--- src/rtl/huffman_code_gen.sv ---
// Huffman tree reader: walks the finished tree depth-first from a root node and
// emits a right-aligned code and a low-bit mask for every leaf symbol.
module huffman_code_gen #(
  parameter int SYM_NUM     = 6,
  parameter int CODE_W      = 8,
  parameter int STACK_DEPTH = 8,
  parameter int NODE_EMPTY  = 11
) (
  input  logic                       clk,
  input  logic                       reset,
  input  logic                       start,
  input  logic [3:0]                 root_id,
  output logic [3:0]                 tree_sel,
  input  logic [3:0]                 node_l,
  input  logic [3:0]                 node_r,
  output logic                       busy,
  output logic                       done,
  output logic                       err,
  output logic [SYM_NUM*CODE_W-1:0]  code_o,
  output logic [SYM_NUM*CODE_W-1:0]  mask_o
);

  localparam int IDX_W = (STACK_DEPTH > 1) ? $clog2(STACK_DEPTH) : 1;
  localparam int SP_W  = $clog2(STACK_DEPTH + 1);
  localparam logic [SP_W-1:0] DEPTH_V  = SP_W'(STACK_DEPTH);
  localparam logic [3:0]      SYM_ID   = 4'(SYM_NUM);
  localparam logic [3:0]      EMPTY_ID = 4'(NODE_EMPTY);
  localparam logic [3:0]      LEN_MAX  = 4'(CODE_W);

  typedef enum logic [1:0] {
    IDLE = 2'd0,
    POP  = 2'd1,
    WAIT = 2'd2,
    DONE = 2'd3
  } state_t;

  // A length of zero only happens when the root itself is a leaf; it still
  // needs one valid code bit, hence the single-bit mask.
  function automatic logic [CODE_W-1:0] len_mask(input logic [3:0] len);
    logic [CODE_W-1:0] m;
    m = '0;
    if (len == 4'd0) begin
      m[0] = 1'b1;
    end else begin
      for (int i = 0; i < CODE_W; i++) begin
        m[i] = (i < int'(len));
      end
    end
    return m;
  endfunction

  state_t state_r, state_s;

  logic [3:0]        stack_id_r   [STACK_DEPTH];
  logic [CODE_W-1:0] stack_code_r [STACK_DEPTH];
  logic [3:0]        stack_len_r  [STACK_DEPTH];
  logic [SP_W-1:0]   sp_r;

  logic [CODE_W-1:0] cur_code_r;
  logic [3:0]        cur_len_r;
  logic [3:0]        tree_sel_r;
  logic              busy_r;
  logic              done_r;
  logic              err_r;
  logic [SYM_NUM*CODE_W-1:0] code_r;
  logic [SYM_NUM*CODE_W-1:0] mask_r;

  logic [SP_W-1:0]   sp_dec_s;
  logic [SP_W-1:0]   sp_inc_s;
  logic [IDX_W-1:0]  top_idx_s;
  logic [3:0]        top_id_s;
  logic [CODE_W-1:0] top_code_s;
  logic [3:0]        top_len_s;
  logic              stack_empty_s;
  logic              is_leaf_s;
  logic              is_node_s;
  logic [CODE_W-1:0] code_shl_s;
  logic [3:0]        len_inc_s;
  logic              len_ovf_s;

  // Stack top decode and child prefix arithmetic.
  always_comb begin
    sp_dec_s      = sp_r - SP_W'(1);
    sp_inc_s      = sp_r + SP_W'(1);
    top_idx_s     = sp_dec_s[IDX_W-1:0];
    top_id_s      = stack_id_r[top_idx_s];
    top_code_s    = stack_code_r[top_idx_s];
    top_len_s     = stack_len_r[top_idx_s];
    stack_empty_s = (sp_r == SP_W'(0));
    is_leaf_s     = (top_id_s < SYM_ID);
    is_node_s     = (top_id_s >= SYM_ID) && (top_id_s < EMPTY_ID);
    code_shl_s    = {cur_code_r[CODE_W-2:0], 1'b0};
    len_inc_s     = (cur_len_r == 4'hF) ? 4'hF : (cur_len_r + 4'd1);
    len_ovf_s     = (cur_len_r >= LEN_MAX);
  end

  // Traversal state register.
  always_ff @(posedge clk) begin
    if (reset) begin
      state_r <= IDLE;
    end else begin
      state_r <= state_s;
    end
  end

  // Next-state decision.
  always_comb begin
    state_s = state_r;
    case (state_r)
      IDLE: begin
        if (start) begin
          state_s = POP;
        end else begin
          state_s = IDLE;
        end
      end
      POP: begin
        if (stack_empty_s) begin
          state_s = DONE;
        end else if (is_node_s) begin
          state_s = WAIT;
        end else begin
          state_s = POP;
        end
      end
      WAIT:    state_s = POP;
      DONE:    state_s = IDLE;
      default: state_s = IDLE;
    endcase
  end

  // Stack, code table and status datapath.
  always_ff @(posedge clk) begin
    if (reset) begin
      sp_r       <= SP_W'(0);
      cur_code_r <= '0;
      cur_len_r  <= 4'd0;
      tree_sel_r <= SYM_ID;
      busy_r     <= 1'b0;
      done_r     <= 1'b0;
      err_r      <= 1'b0;
      code_r     <= '0;
      mask_r     <= '0;
    end else begin
      busy_r <= (state_s != IDLE);
      done_r <= (state_s == DONE);
      case (state_r)
        IDLE: begin
          if (start) begin
            code_r          <= '0;
            mask_r          <= '0;
            err_r           <= 1'b0;
            stack_id_r[0]   <= root_id;
            stack_code_r[0] <= '0;
            stack_len_r[0]  <= 4'd0;
            sp_r            <= SP_W'(1);
          end
        end
        POP: begin
          if (!stack_empty_s) begin
            sp_r <= sp_dec_s;
            if (is_leaf_s) begin
              for (int k = 0; k < SYM_NUM; k++) begin
                if (top_id_s == 4'(k)) begin
                  code_r[k*CODE_W +: CODE_W] <= top_code_s;
                  mask_r[k*CODE_W +: CODE_W] <= len_mask(top_len_s);
                end
              end
            end else if (is_node_s) begin
              tree_sel_r <= top_id_s;
              cur_code_r <= top_code_s;
              cur_len_r  <= top_len_s;
            end else begin
              err_r <= 1'b1;
            end
          end
        end
        WAIT: begin
          if (len_ovf_s) begin
            err_r <= 1'b1;
          end
          // Right child goes in first so the left branch is walked first.
          if (sp_r < DEPTH_V) begin
            stack_id_r[sp_r[IDX_W-1:0]]   <= node_r;
            stack_code_r[sp_r[IDX_W-1:0]] <= code_shl_s | CODE_W'(1);
            stack_len_r[sp_r[IDX_W-1:0]]  <= len_inc_s;
            if (sp_inc_s < DEPTH_V) begin
              stack_id_r[sp_inc_s[IDX_W-1:0]]   <= node_l;
              stack_code_r[sp_inc_s[IDX_W-1:0]] <= code_shl_s;
              stack_len_r[sp_inc_s[IDX_W-1:0]]  <= len_inc_s;
              sp_r <= sp_r + SP_W'(2);
            end else begin
              err_r <= 1'b1;
              sp_r  <= sp_inc_s;
            end
          end else begin
            err_r <= 1'b1;
          end
        end
        DONE: begin
          sp_r <= SP_W'(0);
        end
        default: begin
          sp_r <= SP_W'(0);
        end
      endcase
    end
  end

  assign tree_sel = tree_sel_r;
  assign busy     = busy_r;
  assign done     = done_r;
  assign err      = err_r;
  assign code_o   = code_r;
  assign mask_o   = mask_r;

endmodule

--- config.mk ---
export PLATFORM = asap7
export DESIGN_NAME = huffman_code_gen
export DESIGN_NICKNAME = d
export VERILOG_FILES = /design/src/rtl/huffman_code_gen.sv
export SDC_FILE = /design/constraint.sdc
export NUM_CORES = 1
export LEC_CHECK = 0
export BUFFER_PORTS_ARGS = -buffer_cell BUFx2_ASAP7_75t_R
export CAP_MARGIN = 10
export CORE_MARGIN = 1
export CORE_UTILIZATION = 40
export CORNER = BC
export DETAILED_ROUTE_END_ITERATION = 10
export SLEW_MARGIN = 30
export SYNTH_ARGS = -nofsm -noshare
export SYNTH_HDL_FRONTEND = slang
export SYNTH_SLANG_ARGS = --single-unit
--- constraint.sdc ---
# times in ps, capacitances in fF
create_clock -name clk -period 270 [get_ports clk]
set_clock_uncertainty 20 [all_clocks]
set_input_delay 40.5 -clock clk [delete_from_list [all_inputs] [get_ports clk]]
set_output_delay 40.5 -clock clk [all_outputs]
set_load 1 [all_outputs]
==> results of run 1 <==
==> report_power, final <==
| group | leakage [uW] | switching [uW] | internal, uW | total (uW) |
|---|---|---|---|---|
| registers | 0.0382 | 367 | 2300 | 2670 |
| logic | 0.0852 | 1820 | 1970 | 3800 |
| clock network | 0.00586 | 504 | 631 | 1140 |
| total | 0.129 | 2690 | 4910 | 7600 |
==> critical path, cell delays in order (launching register included) <==
cell and delay, ps:
DFFHQNx2 54, BUFx6f 21, NAND2x1 7, OA211x2 26, OR3x1 21, OA21x2 20
OR5x1 36, AOI21x1 21, BUFx10 25, NOR3x1 13, AO21x1 21
==> timing repair <==
item,4_1_cts,5_1_grt
hold buffers,31,0
pin swaps,0,5
gates resized for setup,16,13
endpoints found under the hold margin,49,0
cloned,3,3
setup endpoints to repair,111,113
setup buffers,1,2
==> cells by family (layout without fill, tap and decap cells) <==
kind of cell | count (synthesis) | after routing
compound gates | 470 | 471
xor+xnor | 4 | 4
buf+inv | 272 | 479
flops | 248 | 248
simple gates | 333 | 333
==> sequential cells by signal, indices dropped and copies added (netlist names) <==
signal,cells
stack_code_r,64
code_o,48
mask_o,48
stack_id_r,32
stack_len_r,32
cur_code_r,7
cur_len_r,4
sp_r,4
tree_sel,4
state_r,2
busy,1
done,1
err,1
==> worst max-delay path by stage <==
stage               startpoint    endpoint  slack [ps]  cells after the start
floorplan              sp_r[1]  mask_o[18]         -18                     12
global placement       sp_r[0]  mask_o[14]         -31                      9
detailed placement     sp_r[1]  code_o[33]         -33                     10
CTS                    sp_r[1]  mask_o[40]         -26                     10
global route           sp_r[1]  code_o[44]         -38                     10
finish                 sp_r[1]  code_o[42]         -31                     10
==> metrics by stage <==
| stage | util, % | hold slack [ps] | setup WS [ps] |
|---|---|---|---|
| 2_1_floorplan | - | 13.7 | -18.2 |
| 3_3_place_gp | 43.9 | 14.6 | -31.1 |
| 3_5_place_dp | 43.9 | 14.6 | -33.2 |
| 4_1_cts | 46.3 | 0.0315 | -25.8 |
| 5_1_grt | 46.5 | 0.479 | -37.8 |
| 6_report | 46.5 | 3.60 | -31.0 |
==> layout make-up <==
cell class | instances | area share [%]
multi-input combinational | 808 | 42.1
sequential | 248 | 36.7
timing repair buffer | 262 | 11.6
inverter | 165 | 3.71
clock buffer | 50 | 3.57
tap | 152 | 2.25
clock inverter | 2 | 0.0740
==> layer usage <==
metal | global-route usage (%) | vias up | part of all wire (%)
M1 | - | 4811 | -
M3 | 17.9 | 487 | 48
M2 | 21.8 | 6623 | 43
M4 | 1.64 | 71 | 7.0
M6 | 0 | 0 | 0
M5 | 1.53 | 0 | 1.8
M7 | 0 | - | 0
==> placed cells by master (no fill, tap or decap), types with 3 or more instances in the layout <==
cell      count
DFFHQNx1    246
INVx1       162
BUFx2       157
OA21x2      141
AO21x1      104
NAND2x1      93
OAI21x1      90
BUFx3        78
OA211x2      66
AND2x2       56
OR3x1        47
NOR2x1       46
AOI21x1      39
BUFx6f       30
AND3x1       27
BUFx8        26
OR2x2        21
NOR3x1       16
BUFx4f       15
OAI22x1       8
OR5x1         6
AO32x1        6
AND2x4        5
OR4x1         4
AO21x2        3
OA22x2        3
NOR2x2        3
XNOR2x2       3
AO22x1        3
AO221x1       3
INVx3         3
BUFx4         3
==> flow_metrics.tcl, run 1 <==
set metrics [dict create \
    peakVddDrop_uv 9660 \
    cts_buffers 29 \
    powerDensity_nw_per_um2 38600 \
    antenna_cells 0 \
    r2r_cells 10 \
    violations "negative setup slack" \
    chipHeight_um 22.7 \
    dpl_cell_area_um2 186 \
    antenna_left 0 \
    post-synth-top-count-cell "DFFHQNx1" \
    ys.flop_type "DFFHQNx1" \
    wl_mm 3.85 \
    final_cells 1687 \
    critPathKind "reg2reg" \
    final_area_um2 197 \
    p_total_uw 7600 \
    relSlewSlack_pct 24.9 \
    setup_viol 111 \
    drt-m2-wl_mm 1.67 \
    worstReg2RegStart "sp_r[1]" \
    synth_compound_area_share_pct 29.6 \
    grt_max_degree 92 \
    cts-root-buf "BUFx4" \
    holdPathStages 5 \
    gp_congestion 0.563 \
    whs_endpoint "stack_id_r[4][1]" \
    tns_ps -2551 \
    cts-htree-levels 1 \
    routed-wl-m4_um 271 \
    syn_inst 1327 \
    clockBufferDepth 3 \
    cp_max_fo 9 \
    tightest_slew_ps 240 \
    nFillCells 2189 \
    rsz0062_at_grt "yes" \
    grt_overflow 0 \
    wire_per_inst_um 2.28 \
    fin_crit_ps 301 \
    timing.final.crit_share_pct 111 \
    timing.final.ws_setup_ps -31.0 \
    yosys_register_bits 248 \
    numPortBuffers 117 \
    routed-via-count 12000 \
    die_area_um2 513 \
    worst_hold_startpoint "node_l[1]" \
    nets 1529 \
    drcViolationCount 0 \
    final_hold_viol_count 0 \
    netlist_top_cells_area "DFFHQNx1, OA21x2, OAI21x1" \
    area_growth_pct 15.4 \
    synthSimpleGateAreaFrac_pct 18.0 \
    clkSinkCount 248 \
    synth_fa_ha_area_share_pct 0 \
    wl_m3_mm 1.84 \
    post_drt_via_cell_ratio 7.11 \
    dpl.cell_count 1596 \
    multi_input_area_um2 82.9 \
    worstReg2RegEnd "code_o[42]" \
    drv_cap 0 \
    final_layout_size_suffix_gt1_share_pct 40.9 \
    drt_first_pass_iters 4 \
    status "finished with violations" \
    fmax_mhz 3320 \
    grt_use_total_pct 8.84 \
    num_rows 76 \
    cts_tree "built" \
    p_leak_uw 0.129 \
    syn_avg_cell_area_um2 0.129 \
    core_area_um2 423 \
    startpoint_type "flip-flop" \
    async_flop_share_pct 0 \
    synthesis.area_um2 171 \
    yosysUniqueCellTypes 37 \
    r2r_slack_ps -31 \
    start_util_pct 40.3 \
    yosysSeqAreaShare_pct 42.4 \
    hp-class "in2reg" \
    synth_top_area_share_pct 42.4 \
    synth_comb_area_leader "compound AO/OA/AOI/OAI gates" \
    grt_pass1_wl_mm 5.87 \
    syn_nets 1342 \
    synth_xor_xnor_area_share_pct 0.384 \
    pin_count 118 \
    drv_slew 0 \
    required_ps 319 \
    yosys_warnings 1 \
    regArea_um2 72.3 \
    grt_pass1_vias 10900 \
    synth_top_cell_by_area "DFFHQNx1" \
    die_w_um 22.7 \
    clk_pin_slew_ps 13 \
    crit_arrival_ps 350 \
    insertion_delay_ps 77 \
    worstSetupEndpointType "flip-flop" \
    synthTopCellsByCount "DFFHQNx1, INVx1, OA21x2" \
    hpwl_mm 2.74 \
    drtIter0Drc 182 \
]
No activity file was read; power rests on OpenSTA's default activity.
==> run 2: changes to the inputs <==
--- a/config.mk
+++ b/config.mk
@@ -5,12 +5,14 @@
 export SDC_FILE = /design/constraint.sdc
 export NUM_CORES = 1
 export LEC_CHECK = 0
-export BUFFER_PORTS_ARGS = -buffer_cell BUFx2_ASAP7_75t_R
+export BUFFER_PORTS_ARGS = -buffer_cell BUFx4_ASAP7_75t_R
 export CAP_MARGIN = 10
 export CORE_MARGIN = 1
 export CORE_UTILIZATION = 40
 export CORNER = BC
+export CTS_BUF_LIST = BUFx16f_ASAP7_75t_R
 export DETAILED_ROUTE_END_ITERATION = 10
+export REMOVE_ABC_BUFFERS = 1
 export SLEW_MARGIN = 30
 export SYNTH_ARGS = -nofsm -noshare
 export SYNTH_HDL_FRONTEND = slang
==> run 2 against run 1 <==
Against the previous run:
- the flow still finishes with violations (negative setup slack)
- via count is 1.6% lower
- maximum frequency down 3.1%
- utilization rose by 0.29 points
- clock power down 6%
- register-to-register slack worse by 9.6 ps
- sequential power about the same
- critical endpoint is now code_o[20]
==> flow_metrics.tcl, run 2 (synthesis gave the netlist of run 1 again) <==
set metrics [dict create \
    p_seq_share_pct 34.5 \
    crit_family "compound AO/OA/AOI/OAI gates" \
    largest_reg_flops 64 \
    nets 1493 \
    fin_crit_ps 311 \
    swShare_pct 35.2 \
    p_clk_share_pct 13.8 \
    top_register "stack_code_r" \
    wire_per_inst_um 2.36 \
    timing.final.crit_share_pct 115 \
    regArea_um2 72.3 \
    hpwl_mm 2.78 \
    pin_count 118 \
    numPortBuffers 117 \
    chipHeight_um 22.7 \
    grt_pass1_vias 10700 \
    num_rows 76 \
    gp_congestion 0.575 \
    drcViolationCount 0 \
    setup_viol 111 \
    tightest_slew_ps 173 \
    violations "negative setup slack" \
    drtIter0Drc 228 \
    final_hold_viol_count 0 \
    final_layout_size_suffix_gt1_share_pct 39.1 \
    status "finished with violations" \
    busiest_layer "M2" \
    peakVddDrop_uv 11800 \
    insertion_delay_ps 55 \
    startpoint_type "flip-flop" \
    fmax_mhz 3220 \
    dpl.cell_count 1588 \
    nFillCells 2137 \
    grt_pass1_wl_mm 5.89 \
    cts-root-buf "BUFx16f" \
    worstSetupEndpointType "flip-flop" \
    rsz0062_at_grt "yes" \
    antenna_cells 0 \
    start_util_pct 40.3 \
    multi_input_area_um2 82.9 \
    use_m2_pct 22.0 \
    core_area_um2 423 \
    cts_buffers 15 \
    hp-class "in2reg" \
    combPwrFrac_pct 51.7 \
    intPower_uw 5020 \
    fin_util_pct 46.8 \
    die_area_um2 513 \
    p_total_uw 7740 \
    clkSinkCount 248 \
    wl_mm 3.87 \
    grt_use_total_pct 8.87 \
    mostFrequentLayoutCell "DFFHQNx1" \
    grt_max_degree 97 \
    use_m3_pct 17.9 \
    path_buf_inv 3 \
    critPathMaxStageDelay_ps 52 \
    required_ps 298 \
    area_growth_pct 16.1 \
    cts-htree-levels 1 \
    powerDensity_nw_per_um2 39100 \
    power.switching_uw 2730 \
    clk_pin_slew_ps 13 \
    critPathKind "reg2reg" \
    cp_max_fo 58 \
    final_cell_mix "DFFHQNx1, INVx1, OA21x2" \
    routed-via-count 11800 \
    crit_slowest_cell "OA211x2" \
    p_leak_uw 0.132 \
    post_drt_via_cell_ratio 7.21 \
    relSlewSlack_pct 45.9 \
    die_w_um 22.7 \
    timing.final.ws_setup_ps -40.6 \
    crit_arrival_ps 339 \
    antenna_left 0 \
    final_cells 1638 \
    clockBufferDepth 3 \
    crit_chain "BUFx3 -> BUFx3 -> BUFx4f -> OA211x2 -> OR3x1 -> OA211x2 -> OA21x2" \
    drt_first_pass_iters 6 \
    drv_slew 0 \
    drv_cap 0 \
    tns_ps -2737 \
    grt_use_m4_pct 1.87 \
    cts_tree "built" \
    grt_overflow 0 \
]
[run 2: changes by cell type in the layout (fill, tap and decap cells not counted), sizes merged]
cell,before,now
BUF,312,256
CKINVDC,0,1
INV,167,173
[run 2: path summary, 6_finish.rpt]
check	depth (start not counted)	to	slack (ps)	start
min	3	tree_sel[1]	7	reset
max reg2reg	7	code_o[20]	-41	sp_r[1]
max	7	code_o[20]	-41	sp_r[1]
min reg2reg	1	stack_len_r[0][1]	15	stack_len_r[0][1]
[run 2: layer usage]
metal / share of wire (%) / wire length, um / up-vias
M1: - / - / 4726
M2: 43 / 1660 / 6495
M3: 48 / 1850 / 504
M4: 7.3 / 281 / 77
M5: 1.8 / 71 / 0
M6: 0 / 0 / 0
M7: 0 / 0 / -
[run 2: metrics by stage]
stage	hold slack (ps)	cell area, um2	setup WS (ps)
finish	6.75	198	-40.6
floorplan	13.7	161	-345
CTS	1.70	197	-27.7
global placement	14.5	188	-35.0
global route	4.35	198	-34.0
detailed placement	14.8	188	-36.6
[run 2: timing repair]
| action | 4_1_cts | 5_1_grt |
|---|---|---|
| gates resized for setup | 33 | 22 |
| hold buffers | 6 | 0 |
| endpoints found under the setup margin | 111 | 118 |
| gates cloned | 8 | 2 |
| setup buffers | 6 | 2 |
| hold endpoints to repair | 3 | 0 |
| pin swaps | 9 | 4 |
[run 2: worst min-delay path, stage by stage]
cell and delay [ps]:
BUFx4 19, BUFx3 17, AO21x1 13
[run 2: cell type report]
class	count	share of cell area (%)
clock buffer	16	2.59
multi-input combinational	808	41.9
inverter	165	3.68
tap	152	2.24
sequential	248	36.5
clock inverter	9	0.405
timing repair buffer	240	12.7
[run 2: power groups by stage]
| stage | logic, uW | clock network [uW] | registers [uW] |
|---|---|---|---|
| 6_report | 4000 | 1070 | 2670 |
| 5_1_grt | 4180 | 1120 | 2700 |
| 4_1_cts | 3940 | 1080 | 2670 |
| 3_5_place_dp | 3790 | 0 | 2720 |
| 3_3_place_gp | 3760 | 0 | 2720 |
| 2_1_floorplan | 2700 | 0 | 2790 |
==> run 3: changes to the inputs <==
--- a/config.mk
+++ b/config.mk
@@ -12,7 +12,9 @@
 export CORNER = BC
 export CTS_BUF_LIST = BUFx16f_ASAP7_75t_R
 export DETAILED_ROUTE_END_ITERATION = 10
+export GPL_ROUTABILITY_DRIVEN = 0
 export REMOVE_ABC_BUFFERS = 1
+export SKIP_CTS_REPAIR_TIMING = 1
 export SLEW_MARGIN = 30
 export SYNTH_ARGS = -nofsm -noshare
 export SYNTH_HDL_FRONTEND = slang
==> constraint.sdc (replaced) <==
# times in ps, capacitances in fF
create_clock -name clk -period 270 [get_ports clk]
set_clock_uncertainty 20 [all_clocks]
set_input_delay 40.5 -clock clk [delete_from_list [all_inputs] [get_ports clk]]
set_output_delay 40.5 -clock clk [all_outputs]
set_load 2 [all_outputs]
==> run 3 against run 2 <==
Against the previous run:
- the flow still finishes with violations (negative setup slack)
- final cell count grew 0.49%
- register-to-register slack gained 6 ps
- first-iteration DRC count shrank 3.5%
- worst setup slack gained 6.1 ps
- die area is the same
- clock-buffer cell count is the same
- sequential cell count is the same
- maximum frequency grew 2.0%
- total power grew 2.1%
- non-clock buffer count grew 7
- combinational power grew 4%
==> flow_metrics.tcl, run 3 (synthesis gave the netlist of run 1 again) <==
set metrics [dict create \
    routed-wl-m4_um 291 \
    top_register "stack_code_r" \
    drv_slew 0 \
    cpMostUsedCell "OA211x2" \
    final_area_um2 199 \
    clkSinkCount 248 \
    path_buf_inv 3 \
    grt_max_degree 97 \
    nets 1501 \
    final_layout_size_suffix_gt1_share_pct 39.2 \
    insertion_delay_ps 55 \
    routed-via-count 11900 \
    grt_use_total_pct 8.60 \
    grt_pass1_wl_mm 5.74 \
    status "finished with violations" \
    cp_max_fo 58 \
    critPathKind "reg2reg" \
    hp-class "in2reg" \
    drtIter0Drc 220 \
    powerDensity_nw_per_um2 39800 \
    pin_count 118 \
    swShare_pct 35.8 \
    p_leak_uw 0.133 \
    timing.final.ws_setup_ps -34.5 \
    setup_viol 112 \
    cts_tree "built" \
    die_area_um2 513 \
    intPower_uw 5080 \
    p_clk_share_pct 13.6 \
    drv_cap 0 \
    cts-root-buf "BUFx16f" \
    combPwrFrac_pct 52.7 \
    startpoint_type "flip-flop" \
    die_w_um 22.7 \
    largest_reg_flops 64 \
    post_drt_via_cell_ratio 7.25 \
    hpwl_mm 2.78 \
    crit_arrival_ps 332 \
    num_rows 76 \
    wl_m3_mm 1.89 \
    rsz0062_at_grt "yes" \
    peakVddDrop_uv 12100 \
    chipHeight_um 22.7 \
    core_area_um2 423 \
    p_seq_share_pct 33.8 \
    cts-htree-levels 1 \
    fin_util_pct 46.9 \
    crit_chain "BUFx6f -> BUFx3 -> BUFx4 -> OA211x2 -> OR3x1 -> OA211x2 -> OA21x2" \
    worstSetupEndpointType "flip-flop" \
    violations "negative setup slack" \
    final_cell_mix "DFFHQNx1, INVx1, OA21x2" \
    wl_mm 3.92 \
    clk_pin_slew_ps 13 \
    final_hold_viol_count 0 \
    clockBufferDepth 3 \
    crit_slowest_cell "DFFHQNx2" \
    dpl_cell_area_um2 188 \
    fmax_mhz 3280 \
    area_growth_pct 16.4 \
    required_ps 297 \
    routed.top_layer "M5" \
    wire_per_inst_um 2.38 \
    drt_first_pass_iters 6 \
    antenna_left 0 \
    cts_buffers 15 \
    grt_pass1_vias 10500 \
    critPathMaxStageDelay_ps 53 \
    fin_crit_ps 305 \
    tightest_slew_ps 141 \
    relSlewSlack_pct 55.8 \
    drcViolationCount 0 \
    numPortBuffers 117 \
    antenna_cells 0 \
    timing.final.crit_share_pct 113 \
    drt-m2-wl_mm 1.67 \
    crit_family "compound AO/OA/AOI/OAI gates" \
    start_util_pct 40.3 \
    power.switching_uw 2830 \
    mostFrequentLayoutCell "DFFHQNx1" \
    grt_overflow 0 \
]
-- run 3: cell types whose count changed in the layout (fill, tap and decap cells not counted), sizes merged --
cell	delta
OA21	+1
BUF	+7
-- run 3: per-layer routing --
layer  up-vias  track usage [%]
M7           -                0
M6           0                0
M5           0             1.19
M4          73             1.81
M3         542             17.1
M2        6568             21.7
M1        4745                -
-- run 3: area by class of cell --
| cell class | instances | area, um2 |
|---|---|---|
| multi-input combinational | 809 | 82.7 |
| clock buffer | 16 | 5.13 |
| fill | 2132 | 225 |
| clock inverter | 9 | 0.802 |
| tap | 152 | 4.43 |
| inverter | 165 | 7.29 |
| sequential | 248 | 72.3 |
| timing repair buffer | 247 | 26.1 |
-- run 3: path summary, 6_finish.rpt --
check | from | endpoint | slack, ps | cells after the start
worst max-delay path | sp_r[1] | code_o[29] | -35 | 7
worst min-delay path | node_l[1] | stack_id_r[4][1] | 3 | 3
worst max register to register | sp_r[1] | code_o[29] | -35 | 7
worst min register to register | stack_len_r[0][1] | stack_len_r[0][1] | 15 | 1
-- run 3: per-stage QoR --
stage	cells	setup WS (ps)	setup TNS, ps	hold slack [ps]	total power [uW]
after global routing	1646	-34.8	-3212	0.805	8150
after floorplan	1220	-345	-63463	13.7	5570
after CTS	1613	-37.9	-3262	-14.7	7630
after detailed placement	1588	-36.6	-3294	14.8	6590
after global placement	1588	-35.0	-3256	14.5	6560
final	1646	-34.5	-2759	3.21	7900
-- run 3: power by group through the flow --
stage	Clock, uW	Combinational, uW	Sequential, uW
floorplan	0	2780	2790
global placement	0	3840	2720
detailed placement	0	3870	2720
CTS	1080	3880	2670
global route	1120	4340	2690
finish	1070	4160	2670
-- run 3: worst min-delay path, delay by kind of cell --
family / cells / cell delay [ps]
compound gates: 1 / 19
buf+inv: 2 / 29
